===== src/rtl/mmio_bus_arbiter_if.sv =====
// Requester-side handshake plus MMIO register bus of the fuzzy-controller arbiter.
// master = requesters/bus slave environment, slave = the arbiter itself.
interface mmio_bus_arbiter_if #(parameter int N_REQ = 2);
    logic [N_REQ-1:0]      req_valid;
    logic [N_REQ-1:0]      req_we;
    logic [N_REQ-1:0][7:0] req_addr;
    logic [N_REQ-1:0][7:0] req_wdata;
    logic [N_REQ-1:0]      req_ready;
    logic [N_REQ-1:0]      rsp_valid;
    logic [7:0]            rsp_rdata;
    logic                  core_busy;
    logic                  cs;
    logic                  rd;
    logic                  wr;
    logic [7:0]            addr;
    logic [7:0]            wdata;
    logic [7:0]            rdata;
    logic                  bus_busy;

    modport master (
        output req_valid, req_we, req_addr, req_wdata, core_busy, rdata,
        input  req_ready, rsp_valid, rsp_rdata, cs, rd, wr, addr, wdata, bus_busy
    );

    modport slave (
        input  req_valid, req_we, req_addr, req_wdata, core_busy, rdata,
        output req_ready, rsp_valid, rsp_rdata, cs, rd, wr, addr, wdata, bus_busy
    );
endinterface


===== src/rtl/mmio_bus_arbiter.sv =====
// Round-robin arbiter sharing the 8-bit MMIO register bus between N_REQ requesters,
// holding off coefficient-region writes while the core is busy.

// Per-port eligibility: a write into the protected window waits out core_busy.
module mmio_arb_elig #(
    parameter logic [7:0] PROT_LO = 8'h10,
    parameter logic [7:0] PROT_HI = 8'h42
) (
    input  logic       valid,
    input  logic       we,
    input  logic [7:0] addr,
    input  logic       core_busy,
    output logic       elig
);
    logic prot;
    assign prot = (addr >= PROT_LO) && (addr <= PROT_HI);
    assign elig = valid && !(we && prot && core_busy);
endmodule

module mmio_bus_arbiter #(
    parameter int         N_REQ    = 2,
    parameter int         READ_LAT = 1,
    parameter logic [7:0] PROT_LO  = 8'h10,
    parameter logic [7:0] PROT_HI  = 8'h42
) (
    input logic               clk,
    input logic               rst,
    mmio_bus_arbiter_if.slave bus
);
    localparam int PW = (N_REQ > 1) ? $clog2(N_REQ) : 1;
    localparam int CW = $clog2(READ_LAT + 2);

    localparam logic [1:0] IDLE = 2'd0;
    localparam logic [1:0] XFER = 2'd1;
    localparam logic [1:0] RESP = 2'd2;

    logic [1:0]       state;
    logic [PW-1:0]    ptr;
    logic [PW-1:0]    gnt;
    logic [PW-1:0]    gnt_q;
    logic [PW-1:0]    idx;
    logic [CW-1:0]    cnt;
    logic             we_q;
    logic [7:0]       addr_q;
    logic [7:0]       wdata_q;
    logic [7:0]       rdata_q;
    logic [N_REQ-1:0] elig;
    logic             found;

    for (genvar i = 0; i < N_REQ; i++) begin : g_lane
        mmio_arb_elig #(.PROT_LO(PROT_LO), .PROT_HI(PROT_HI)) u_elig (
            .valid     (bus.req_valid[i]),
            .we        (bus.req_we[i]),
            .addr      (bus.req_addr[i]),
            .core_busy (bus.core_busy),
            .elig      (elig[i])
        );
    end

    // First eligible port scanning from ptr upward, wrapping at N_REQ.
    always_comb begin
        found = 1'b0;
        gnt   = '0;
        idx   = '0;
        for (int k = 0; k < N_REQ; k++) begin
            idx = PW'((int'(ptr) + k) % N_REQ);
            if (!found && elig[idx]) begin
                found = 1'b1;
                gnt   = idx;
            end
        end
    end

    always_ff @(posedge clk) begin
        if (rst) begin
            state   <= IDLE;
            ptr     <= '0;
            gnt_q   <= '0;
            cnt     <= '0;
            we_q    <= 1'b0;
            addr_q  <= '0;
            wdata_q <= '0;
            rdata_q <= '0;
        end else begin
            case (state)
                IDLE: if (found) begin
                    state   <= XFER;
                    gnt_q   <= gnt;
                    we_q    <= bus.req_we[gnt];
                    addr_q  <= bus.req_addr[gnt];
                    wdata_q <= bus.req_wdata[gnt];
                    cnt     <= bus.req_we[gnt] ? '0 : CW'(READ_LAT);
                    ptr     <= PW'((int'(gnt) + 1) % N_REQ);
                end
                // Read data is sampled on the edge closing the last bus cycle.
                XFER: if (cnt == '0) begin
                    state   <= RESP;
                    rdata_q <= we_q ? 8'h00 : bus.rdata;
                end else begin
                    cnt <= cnt - 1'b1;
                end
                RESP:    state <= IDLE;
                default: state <= IDLE;
            endcase
        end
    end

    // Ready is masked during reset so nothing is reported accepted on a discarded edge.
    assign bus.req_ready = (state == IDLE && found && !rst) ? (N_REQ'(1) << gnt) : '0;
    assign bus.rsp_valid = (state == RESP) ? (N_REQ'(1) << gnt_q) : '0;
    assign bus.rsp_rdata = rdata_q;
    assign bus.cs        = (state == XFER);
    assign bus.rd        = (state == XFER) && !we_q;
    assign bus.wr        = (state == XFER) && we_q;
    assign bus.addr      = (state == XFER) ? addr_q : 8'h00;
    assign bus.wdata     = (state == XFER && we_q) ? wdata_q : 8'h00;
    assign bus.bus_busy  = (state != IDLE);
endmodule


===== src/flat_wrapper.sv =====
// flat-port wrapper written by rule: the top's interface ports become plain ports
module mmio_bus_arbiter_flat 
#(
    parameter int         N_REQ    = 2,
    parameter int         READ_LAT = 1,
    parameter logic [7:0] PROT_LO  = 8'h10,
    parameter logic [7:0] PROT_HI  = 8'h42
)
  (clk, rst, bus_req_valid, bus_req_we, bus_req_addr, bus_req_wdata, bus_core_busy, bus_rdata, bus_req_ready, bus_rsp_valid, bus_rsp_rdata, bus_cs, bus_rd, bus_wr, bus_addr, bus_wdata, bus_bus_busy);
  mmio_bus_arbiter_if #(.N_REQ(N_REQ)) bus_i ();
  input logic clk;
  input logic rst;
  input wire logic [$bits(bus_i.req_valid)-1:0] bus_req_valid;
  input wire logic [$bits(bus_i.req_we)-1:0] bus_req_we;
  input wire logic [$bits(bus_i.req_addr)-1:0] bus_req_addr;
  input wire logic [$bits(bus_i.req_wdata)-1:0] bus_req_wdata;
  input wire logic [$bits(bus_i.core_busy)-1:0] bus_core_busy;
  input wire logic [$bits(bus_i.rdata)-1:0] bus_rdata;
  output wire logic [$bits(bus_i.req_ready)-1:0] bus_req_ready;
  output wire logic [$bits(bus_i.rsp_valid)-1:0] bus_rsp_valid;
  output wire logic [$bits(bus_i.rsp_rdata)-1:0] bus_rsp_rdata;
  output wire logic [$bits(bus_i.cs)-1:0] bus_cs;
  output wire logic [$bits(bus_i.rd)-1:0] bus_rd;
  output wire logic [$bits(bus_i.wr)-1:0] bus_wr;
  output wire logic [$bits(bus_i.addr)-1:0] bus_addr;
  output wire logic [$bits(bus_i.wdata)-1:0] bus_wdata;
  output wire logic [$bits(bus_i.bus_busy)-1:0] bus_bus_busy;
  assign bus_i.req_valid = bus_req_valid;
  assign bus_i.req_we = bus_req_we;
  assign bus_i.req_addr = bus_req_addr;
  assign bus_i.req_wdata = bus_req_wdata;
  assign bus_i.core_busy = bus_core_busy;
  assign bus_i.rdata = bus_rdata;
  assign bus_req_ready = bus_i.req_ready;
  assign bus_rsp_valid = bus_i.rsp_valid;
  assign bus_rsp_rdata = bus_i.rsp_rdata;
  assign bus_cs = bus_i.cs;
  assign bus_rd = bus_i.rd;
  assign bus_wr = bus_i.wr;
  assign bus_addr = bus_i.addr;
  assign bus_wdata = bus_i.wdata;
  assign bus_bus_busy = bus_i.bus_busy;
  mmio_bus_arbiter #(.N_REQ(N_REQ), .READ_LAT(READ_LAT), .PROT_LO(PROT_LO), .PROT_HI(PROT_HI)) u_core (.clk(clk), .rst(rst), .bus(bus_i));
endmodule

===== config.mk =====
export PLATFORM = ihp-sg13g2
export DESIGN_NAME = mmio_bus_arbiter_flat
export DESIGN_NICKNAME = d
export VERILOG_FILES = /design/src/rtl/mmio_bus_arbiter_if.sv /design/src/rtl/mmio_bus_arbiter.sv /design/src/flat_wrapper.sv
export SDC_FILE = /design/constraint.sdc
export NUM_CORES = 1
export LEC_CHECK = 0
export ABC_AREA = 1
export BUFFER_PORTS_ARGS = -buffer_cell sg13g2_buf_2
export CAP_MARGIN = 10
export CORE_MARGIN = 25
export CORE_UTILIZATION = 54
export CTS_BUF_LIST = sg13g2_buf_8
export DETAILED_ROUTE_END_ITERATION = 7
export GPL_TIMING_DRIVEN = 1
export PLACE_DENSITY = 0.88
export SKIP_LAST_GASP = 1
export SLEW_MARGIN = 30
export SYNTH_ARGS = -nofsm -noshare
export SYNTH_HDL_FRONTEND = slang
export SYNTH_HIERARCHICAL = 1
export SYNTH_SLANG_ARGS = --single-unit

===== constraint.sdc =====
create_clock -name clk -period 2.2 [get_ports clk]
set_input_delay 0.33 -clock clk [delete_from_list [all_inputs] [get_ports clk]]
set_output_delay 0.33 -clock clk [all_outputs]
set_load 0.01 [all_outputs]

; ---- Yosys cells after proc, flatten, opt, wreduce, memory -nomap -nowiden
; Cells that the tools add are included.
[word_totals]
register_bits = 31
out_inout_bits = 32
elab_cells = 77
[op_classes]
n_addsub = 3
n_lt_le_gt_ge = 7
n_eq_ne = 5
n_shift = 2
n_mux = 26
n_reduce_logical = 26
[op_table]
columns = op, count
row1 = $mux W8, 7
row2 = $ge A8 B5 Y1 const B, 2
row3 = $le A8 B7 Y1 const B, 2
row4 = $logic_and A1 B1 Y1, 13
row5 = $mux W2, 6
row6 = $mux W1, 11
row7 = $pmux W2 S2, 2
row8 = $lt A1 B2 Y1 const B, 3
row9 = $reduce_and A2 Y1, 3
row10 = $logic_not A1 Y1, 5
row11 = $logic_not A2 Y1, 2
row12 = $ne A2 B1 Y1 const B, 2
row13 = $reduce_bool A2 Y1, 2
row14 = $shl A1 B1 Y2 const A, 2
row15 = $reduce_and A3 Y1, 1
row16 = $add A1 B1 Y1 const B, 2
row17 = $eq A2 B1 Y1 const B, 1
row18 = $eq A2 B2 Y1 const B, 1
row19 = $ne A2 B2 Y1 const B, 1
row20 = $sub A2 B1 Y2 const B, 1

; ---- Logic depth before layout (Yosys ltp)
; Gate-level depths: netlist of run 1.
[logic_depth]
depth_word = 17
ltp_mapped = 11
mapped_depth_nobuf = 10

; ---- Cells and area by module
; Netlist of run 1, hierarchy kept.
[by_module_without_submodules]
columns = module, n_inst, cells_per_inst, area_per_inst_um2, seq_area_each_um2
row1 = mmio_bus_arbiter, 1, 191, 2869.9, 1518.7
row2 = mmio_arb_elig, 2, 11, 90.7, 0.0

; ---- Least setup slack after synthesis of run 1
; Ideal clock, no wire load.
[synth_timing]
path_type = input-to-output
start = input bus_req_addr[12]
end = output bus_req_ready[0]
arrival_time_ps = 1091
required_ps = 1870
setup_slack_ps = 779
path_stages = 8
n_path_buf = 1
cell_sequence = nor2_2 > a21oi_1 > a21oi_1 > nor2_1 > nor2_2 > nand2_2 > nor2_2 > buf_8
[synth_via]
elab_chain_cells = 15
[synth_lines]
columns = element, line_no
row1 = "start, declared", flat_wrapper.sv:15  ; input wire logic [$bits(bus_i.req_addr)-1:0] bus_req_addr;
row2 = $ge A8 B5 Y1 / $le A8 B7 Y1 (equally long branches), mmio_bus_arbiter.sv:16  ; assign prot = (addr >= PROT_LO) && (addr <= PROT_HI);
row3 = $logic_and A1 B1 Y1 *, mmio_bus_arbiter.sv:16
row4 = $logic_and A1 B1 Y1 * (2 in series), mmio_bus_arbiter.sv:17  ; assign elig = valid && !(we && prot && core_busy);
row5 = $logic_not A1 Y1 *, mmio_bus_arbiter.sv:17
row6 = $logic_and A1 B1 Y1 *, mmio_bus_arbiter.sv:17
row7 = via u_core.elig[1], mmio_bus_arbiter.sv:47  ; logic [N_REQ-1:0] elig;
row8 = $mux W1 (not written as such) (2 in series), mmio_bus_arbiter.sv:67  ; if (!found && elig[idx]) begin
row9 = $mux W1, mmio_bus_arbiter.sv:67
row10 = $logic_not A1 Y1, mmio_bus_arbiter.sv:67
row11 = $logic_and A1 B1 Y1, mmio_bus_arbiter.sv:67
row12 = $mux W1, mmio_bus_arbiter.sv:67
row13 = $logic_and A1 B1 Y1 (2 in series), mmio_bus_arbiter.sv:109  ; assign bus.req_ready = (state == IDLE && found && !rst) ? (N_REQ'(1) << gnt) : '0;
row14 = $mux W2 *, mmio_bus_arbiter.sv:109
row15 = "end, declared", flat_wrapper.sv:19  ; output wire logic [$bits(bus_i.req_ready)-1:0] bus_req_ready;
; The timed path passes the listed nets; every way through them passes the cells marked *. The select of a mux whose other input is x is not followed.

; ---- Worst setup path after layout of run 1
[layout_timing]
start = input bus_req_addr[8]
end = output bus_req_ready[0]
; The elaborated chain is that of the path after synthesis.

==> impl_summary.md, run 1 <==
Route
The count of nets left with antenna violations once routing finished came out at 0. Across all layers, the routed design uses 1705 vias. The number of DRC violations after detailed-routing iteration 0 is 102.

After detailed routing, the number of vias per cell comes to 5.09. After detailed routing, the total wire length is 7.83 mm. Dividing the detail-routed wire length by the instance count gives 23.4 um.

The residual DRC count is 0. For this run, the detailed router's first-pass iteration total came to 4.

Synthesis
The average size of a mapped cell is 14.3 um2. Counting every instance in the synthesized netlist gives 213. Yosys printed 6 warnings. The post-synthesis instance area is 3050 um2. The share of the Yosys chip area taken by registers is 49.8%. The count of cell types in the netlist is 20. The number of synthesized register bits is 31.

Worst setup path
The startpoint identified for the worst register-to-register timing path is u_core/state[0]$_SDFFE_PP0P_. Tracing the worst setup path back leads to its startpoint at bus_req_addr[8]. The kind of cell with the highest combined delay along the critical path is simple AND/OR/NAND/NOR gates. The worst register-to-register path has a depth of 8. The endpoint required time on the critical path is 1.87 ns. Data on the critical path arrives at its endpoint at 1.32 ns.

The critical path contains buffers and inverters numbering 2 combined. The total stage count of the critical path is 10. The worst setup path is launched from an input pin. Of all nets on the critical path, the largest fanout is 5.

By startpoint and endpoint, the worst setup path is classified as input pin to output port. The library cell contributing the largest single delay on the critical path is sg13g2_a21oi_1. The capture instance of the worst register-to-register path is u_core/wdata_q[4]$_SDFFE_PP0P_. Walking the worst path, the cells encountered are buf_2 -> nand2_1 -> nand3_1 -> nand2_1 -> a21oi_1 -> nor2_1 -> nor2_2 -> nand2_2 -> nor2_2 -> buf_2. The nature of the critical path endpoint is an output port. In this design, the stage delay of the slowest critical-path cell is 0.18 ns. The reg2reg setup slack is 1.06 ns.

CTS
The clock drives 31 sinks. After clock tree synthesis, the setup repair step added 0 buffers. The total of hold buffers inserted after clock tree synthesis is 0. The total clock buffers created by CTS is 9. The maximum number of buffers from clock root to sink is 2. The clock tree root driver cell is sg13g2_buf_8. The clock reaches the later pin of the worst-skew pair after 0.16 ns.

In this run the number of H-tree levels came out at 3. The clock tree from TritonCTS is built. The total of cells resized after clock tree synthesis is 0. The clock-pin slew on the worst setup and hold paths is 0.02 ns.

Floorplanning
After floorplanning, the core was sized to cover 5340 um2. The floorplan die height is 125 um. The floorplan has 19 rows. The die span in x is 125 um. Once the floorplan was initialized, standard cells occupied 57.1% of the core. The design received a total of 0 well taps at floorplan.

The overall die area is 15700 um2. 79 I/O pins were placed.

Global routing
The initial antenna violation count was 0. The overall fraction of global-route tracks in use is 6.93%. The number of global-route vias before repair is 1740.

Global routing consumed, on the Metal4 layer, 0.0591% of the routing resources. In the global route stage, Metal2 resource usage came out at 17.3%. The first global-routing pass estimated 11.6 mm of wire.

The total grt overflow is 0. Entering global routing, the biggest net connects 9 pins. The global routing stage identified its most utilized layer as Metal2.

For this run, global-route usage on Metal3 was measured as 11.1%.

Cells and area
The multi-input gate area in the final layout is 1290 um2. Summing all flip-flop and latch instances after layout gives 1520 um2. From synthesis to final layout, the design area changed by 37.0%.

The ratio of cells with drive above 1 in the final layout is 30.4%. The net count of the finished layout is 383. Counting the fill cells in the layout gives 256.

Once layout is complete, the utilization of the core stands at 78.2%. The number of antenna diodes in the final layout is 0.

Min path
The worst hold endpoint is u_core/cnt[1]$_SDFFE_PP0P_. Counting instances, the worst hold path has a depth of 2. The worst hold path begins at u_core/cnt[1]$_SDFFE_PP0P_. In this run the worst hold path is classified as flip-flop to flip-flop.

STA
The final critical path takes up 74.9% of the cycle. The measured slew at the worst slew-check pin is 0.260 ns. The final setup violation count is 0.

The shortest clock period the worst path allows after layout is 1.65 ns. Timing would allow up to 607 MHz. Adding up every negative setup slack in the final design gives 0 ns. The final number of hold-violating endpoints is 0. The number of max-slew violations in the final report is 0. The number of max-fanout violations in the final report is 0. Setup repair after global routing left no endpoint under its margin.

The clock skew is 0.00101 ns. The relative slew slack is 89.6%.

Flow run
Max-cap violations in this run came to 0.

Placement
The HPWL after detailed placement is 6.61 mm. The number of buffer cells added on primary ports is 78. The final weighted congestion of routability-driven global placement is 0.562.

Outcome
The run finished with clean final reports.

Power
The largest vdd supply drop is 3940 uV. The static leakage is 96.9 nW. In this run the power density over the cells is 364 nW/um2.
-- cell type report --
class,instances,area share [%]
sequential,31,36.3
multi-input combinational,150,30.9
timing repair buffer,90,19.0
tie,31,5.38
clock buffer,9,5.08
inverter,23,3.17
clock inverter,1,0.130
-- layer usage --
| layer | vias to the layer above | routed length, um | share of wire, % |
|---|---|---|---|
| Metal5 | - | 0 | 0 |
| Metal4 | 0 | 201 | 2.6 |
| Metal3 | 35 | 3450 | 44 |
| Metal2 | 743 | 4180 | 53 |
| Metal1 | 927 | - | - |
-- how the worst max path moves through the flow --
stage	to	slack [ns]
3_3_place_gp	bus_req_ready[0]	0.61
5_1_grt	bus_req_ready[0]	0.44
6_report	bus_req_ready[0]	0.55
4_1_cts	bus_req_ready[0]	0.56
3_5_place_dp	bus_req_ready[0]	0.58
2_1_floorplan	bus_req_ready[0]	0.78
-- placed cells by master (no fill, tap or decap), drive strengths merged, types with 3 or more instances in the layout --
cell type	synthesis	routed
a21oi	14	14
a22oi	12	12
buf	8	99
dfrbpq	31	31
inv	23	24
nand2	39	39
nand3	27	27
nor2	33	33
nor2b	17	17
nor3	3	3
o21ai	3	3
tiehi	1	31
-- flip-flops by register name (all words and copies together), names as in the netlist --
name	count
u_core/state	2
u_core/ptr	1
u_core/we_q	1
u_core/wdata_q	8
u_core/bus.rsp_rdata	8
u_core/gnt_q	1
u_core/addr_q	8
u_core/cnt	2
-- cells by family after synthesis --
logic type,share of synthesized area [%]
flops,49.8
buf+inv,7.67
simple gates,33.0
other cells,0.238
compound gates,9.32
-- report_power, final --
| group | internal [mW] | switching (mW) |
|---|---|---|
| combinational | 0.0892 | 0.124 |
| sequential | 0.838 | 0.0177 |
| clock | 0.300 | 0.153 |
-- worst register-to-register path: stages (launching register included) --
cell	delay (ns)
sg13g2_dfrbpq_1	0.20
sg13g2_nor2_2	0.09
sg13g2_inv_2	0.05
sg13g2_nor2_2	0.12
sg13g2_nand2_2	0.11
sg13g2_nor2_2	0.14
sg13g2_buf_1	0.18
sg13g2_nand2_1	0.09
sg13g2_nand2_1	0.05
-- stage by stage --
stage                     instance area [um2]  hold slack [ns]  std cells  total power, mW  worst slack (ns)
after CTS                                4180            0.278        335             1.53             0.564
after floorplan                          3270            0.255        243            0.986             0.779
after global placement                   3960            0.265        325             1.06             0.611
after global routing                     4180            0.294        335             1.58             0.436
final                                    4180            0.275        335             1.52             0.552
after detailed placement                 3960            0.269        325             1.07             0.576
-- synth_stat cells (all sizes together) --
master	n	area (um2)
nor2b	17	154
and2	1	9.07
a22oi	12	130
o21ai	3	27.2
a21oi	14	127
tiehi	1	7.26
nand2b	1	9.07
dfrbpq	31	1520
nand2	39	294
buf	8	102
nor3	3	27.2
inv	23	132
nor2	33	269
nand3	27	245
(Power assumes the default switching activity.)
==> run 2: changes to the inputs <==
--- a/config.mk
+++ b/config.mk
@@ -5,15 +5,15 @@
 export SDC_FILE = /design/constraint.sdc
 export NUM_CORES = 1
 export LEC_CHECK = 0
-export ABC_AREA = 1
+export ABC_AREA = 0
 export BUFFER_PORTS_ARGS = -buffer_cell sg13g2_buf_2
 export CAP_MARGIN = 10
 export CORE_MARGIN = 25
-export CORE_UTILIZATION = 54
+export CORE_UTILIZATION = 45
 export CTS_BUF_LIST = sg13g2_buf_8
 export DETAILED_ROUTE_END_ITERATION = 7
 export GPL_TIMING_DRIVEN = 1
-export PLACE_DENSITY = 0.88
+export PLACE_DENSITY = 0.77
 export SKIP_LAST_GASP = 1
 export SLEW_MARGIN = 30
 export SYNTH_ARGS = -nofsm -noshare
==> constraint.sdc (replaced) <==
create_clock -name clk -period 1.5 [get_ports clk]
set_input_delay 0.225 -clock clk [delete_from_list [all_inputs] [get_ports clk]]
set_output_delay 0.225 -clock clk [all_outputs]
set_load 0.01 [all_outputs]
==> impl_summary.md, run 2 <==
Route
The total detailed-routing wirelength came to 7.58 mm (-3.3%). The residual DRC count was 0 (unchanged). The post-detailed-route count of antenna-violating nets is 0 (unchanged). The number of DRC violations after detailed-routing iteration 0 is 87 (-15%). The number of iterations in the first detailed-routing pass was 4 (unchanged). The final routed wire length divided by cell count came to 24.5 um (+4.9%).

The ratio of routed vias to standard cells is 5.33 (+4.8%). The count of vias placed by the detailed router is 1648 (-3.3%).

Global routing
The largest net degree at the start of global routing was 9 (unchanged). The total grt overflow is 0 (unchanged). The first-pass GRT wire length is 11.6 mm (-0.13%). The number of global-route vias before repair is 1743 (+0.17%).

The initial antenna violation count is 0 (unchanged). The overall fraction of global-route tracks in use is 6.09% (-0.83 points).

Min path
The startpoint identified for the worst hold timing path is bus_req_wdata[4]. The hold path depth is 3 (+1). The worst hold path class is input pin to flip-flop.

STA
The measured slew at the worst slew-check pin is 0.168 ns (-0.0919 ns). The smallest clock period supported by the final layout is computed as 1.38 ns. The relative slew slack is 93.3% (+3.7 points). Setup repair after global routing left no endpoint under its margin. Based on the critical path, the design can be clocked at up to 727 MHz. The clock skew is 0.00345 ns (+0.00244 ns). Of the available clock period, the critical path in the final layout requires 91.7%. The final number of hold-violating endpoints is 0 (unchanged). The setup TNS after final layout is 0 ns (unchanged).

The final setup violation count is 0 (unchanged). The worst hold slack is 0.215 ns (-0.0604 ns). The number of max-fanout violations in the final report is 0 (unchanged). The number of max-slew violations in the final report is 0 (unchanged).

Flow run
The max-capacitance violation count came to 0 (unchanged).

Worst setup path
In this run the critical register-to-register path is captured at u_core/addr_q[0]$_SDFFE_PP0P_. The library cell contributing the largest single delay on the critical path is sg13g2_and4_1. The nature of the critical path endpoint is an output port. The timing startpoint of the critical path is bus_req_addr[4]. The endpoint required time on the critical path is 1.27 ns (-0.60 ns). The kind of start point of the critical path is an input pin. The biggest fanout along the worst timing path is 5 (unchanged). The reg2reg setup slack is 0.44 ns (-0.62 ns). The depth of the worst register-to-register path is 5 (-3). In this design, the critical path's most frequently occurring cell is sg13g2_buf_2. The startpoint of the lowest-slack register-to-register path is u_core/state[0]$_SDFFE_PP0P_. The longest individual stage delay on the worst path is 0.26 ns (+0.08 ns).

The critical setup path kind is input pin to output port. The data arrival time of the worst path is 1.15 ns (-0.17 ns). The signal on the critical path passes through buf_2 -> nor2_2 -> nand4_1 -> o21ai_1 -> a21oi_1 -> nand2b_2 -> and4_1 -> buf_2.

The end of the critical path is bus_req_ready[1].

Synthesis
The count of synthesis-stage warnings from yosys is 6 (unchanged). The area share of the largest cell type after synthesis was 49.5% (-0.29 points). sg13g2_dfrbpq_1 takes more of the synthesized area than any other cell. The most used flip-flop cell after synthesis is sg13g2_dfrbpq_1. The compound-gate portion of the synthesized area is 14.8% (+5.4 points). Ranked by total cell area, the synthesized netlist is headed by sg13g2_dfrbpq_1, sg13g2_nand2_1, sg13g2_a21oi_1. The number of synthesized register bits is 31 (unchanged).

After synthesis, the most frequently instantiated cells are sg13g2_dfrbpq_1, sg13g2_nand2_1, sg13g2_a21oi_1. The main combinational cell family by area after synthesis is simple AND/OR/NAND/NOR gates. The count of cell types in the netlist is 27 (+35%). The post-synthesis instance area was 3070 um2 (+0.59%). The average size of a mapped cell is 16.2 um2 (+13%). The most common cell in the synthesized netlist is sg13g2_dfrbpq_1. The post-synthesis sequential area ratio came to 49.5% (-0.29 points). The proportion of synthesized area in mux cells is 0% (unchanged).

The simple-gate share of the synthesized area is 29.2% (-3.8 points). The cell count after synthesis is 189 (-11%). The xor-xnor portion of the synthesized cell area is 0% (unchanged).

Placement
The final weighted congestion of routability-driven global placement came to 0.547 (-2.7%). The HPWL after detailed placement was 6.37 mm (-3.7%). The number of buffer cells added on primary ports is 78 (unchanged). The total instance count after detailed placement is 299 (-8.0%).

Floorplanning
The overall die area is 17600 um2 (+12%). The initial cell density of the core was 47.1% (-10 points). The area of the core came to 6520 um2 (+22%). The count of standard-cell rows is 21 (+2). The die span in x was 133 um (+5.9%). The boundary pin count is 79 (unchanged). The floorplan die height is 133 um (+5.9%). The number of well taps is 0 (unchanged).

Cells and area
The ratio of cells with drive above 1 in the final layout is 34.6% (+4.2 points). The growth of design area from synthesis to finish is 36.4%. The number of nets in the finished design came to 357 (-6.8%). The final non-filler cell total is 309 (-7.8%). The most common library cell in the layout ignoring fill and taps is sg13g2_buf_2.

The diode insertion count for antenna repair is 0 (unchanged). The library cells used most frequently in the layout, excluding fill and tap cells, are sg13g2_buf_2, sg13g2_dfrbpq_1, sg13g2_tiehi.

CTS
The clock latency reported for the late side of the worst-skew pair is 0.17 ns (about the same). The clock tree from TritonCTS is built. The maximum number of buffers from clock root to sink is 2 (unchanged). The clock-pin slew on the worst setup and hold paths is 0.02 ns (about the same).

The TritonCTS sink count came to 31 (unchanged). The total of hold buffers inserted after clock tree synthesis is 0 (unchanged). The clock tree root driver cell is sg13g2_buf_8. The number of setup buffers added after CTS came to 0 (unchanged). The total clock buffers created by CTS came to 9 (unchanged). The total of cells resized after clock tree synthesis is 0 (unchanged). The maximum level of the CTS H-tree was 3 (unchanged).

Power
The internal power consumption was 1.80 mW (+47%). The combinational group share of total power is 13.7% (-0.3 points). The clock power share came to 29.7% (about the same).

The proportion of power drawn by flip-flops and latches came to 56.5% (+0.3 points). The power density over the cells is 528 nW/um2 (+45%). The static leakage is 172 nW (+78%). The switching power of the nets is 0.412 mW (+40%). The switching part of the total was 18.6% (-0.72 points).

The largest vdd supply drop is 6220 uV (+58%).

Outcome
The run finished with clean final reports.
run 2: cell count changes after synthesis, sizes merged, moves of 3 or more:
| cell | before | now |
|---|---|---|
| nand3b | 0 | 8 |
| buf | 8 | 12 |
| nand4 | 0 | 8 |
| a21o | 0 | 3 |
| nor2b | 17 | 2 |
| nor3 | 3 | 0 |
| inv | 23 | 6 |
| and2 | 1 | 20 |
| a21oi | 14 | 21 |
| nor2 | 33 | 10 |
| nand3 | 27 | 0 |
| and4 | 0 | 3 |
| a22oi | 12 | 16 |
run 2: cell families after synthesis:
logic type	count (synthesis)
DFF	31
AOI/OAI and AO/OA	45
buffers and inverters	18
other	1
and+or+nand+nor	94
run 2: layout make-up:
cell class,instances,area (um2)
inverter,6,34.5
clock buffer,9,212
fill,344,2330
clock inverter,1,5.44
timing repair buffer,92,842
sequential,31,1520
multi-input combinational,139,1350
tie,31,225
run 2: worst min path at each step:
stage | to | slack (ns)
finish | u_core/wdata_q[4]$_SDFFE_PP0P_ | 0.21
global route | u_core/wdata_q[6]$_SDFFE_PP0P_ | 0.20
CTS | u_core/wdata_q[1]$_SDFFE_PP0P_ | 0.20
detailed placement | u_core/bus.rsp_rdata[3]$_SDFFE_PP0P_ | 0.29
global placement | u_core/bus.rsp_rdata[3]$_SDFFE_PP0P_ | 0.28
floorplan | u_core/cnt[1]$_SDFFE_PP0P_ | 0.27
run 2: power by group through the flow:
stage	clock, mW	combinational (mW)	sequential [mW]
global route	0.705	0.339	1.26
detailed placement	0	0.303	1.26
floorplan	0	0.191	1.25
finish	0.658	0.304	1.25
CTS	0.671	0.305	1.25
global placement	0	0.297	1.26
run 2: layer usage:
layer	routed length, um	share of wire (%)	global-route usage [%]	vias to the layer above
Metal4	97	1.3	0	0
Metal2	4350	57	15.8	731
Metal1	-	-	-	889
Metal3	3130	41	9.30	28
Metal5	0	0	0	-
run 2: critical path: cells and delay by family:
kind,cells,cell delay (ns)
compound gates,2,0.21
simple gates,4,0.52
buf+inv,2,0.20
run 2: metrics by stage:
| stage | power (mW) | instance area, um2 | utilization, % | worst slack, ns |
|---|---|---|---|---|
| after detailed placement | 1.56 | 3970 | 60.9 | 0.0672 |
| final | 2.21 | 4190 | 64.3 | 0.124 |
| after global routing | 2.30 | 4190 | 64.3 | 0.0366 |
| after floorplan | 1.44 | 3290 | - | 0.287 |
| after CTS | 2.23 | 4190 | 64.3 | 0.129 |
| after global placement | 1.56 | 3970 | 60.9 | 0.112 |
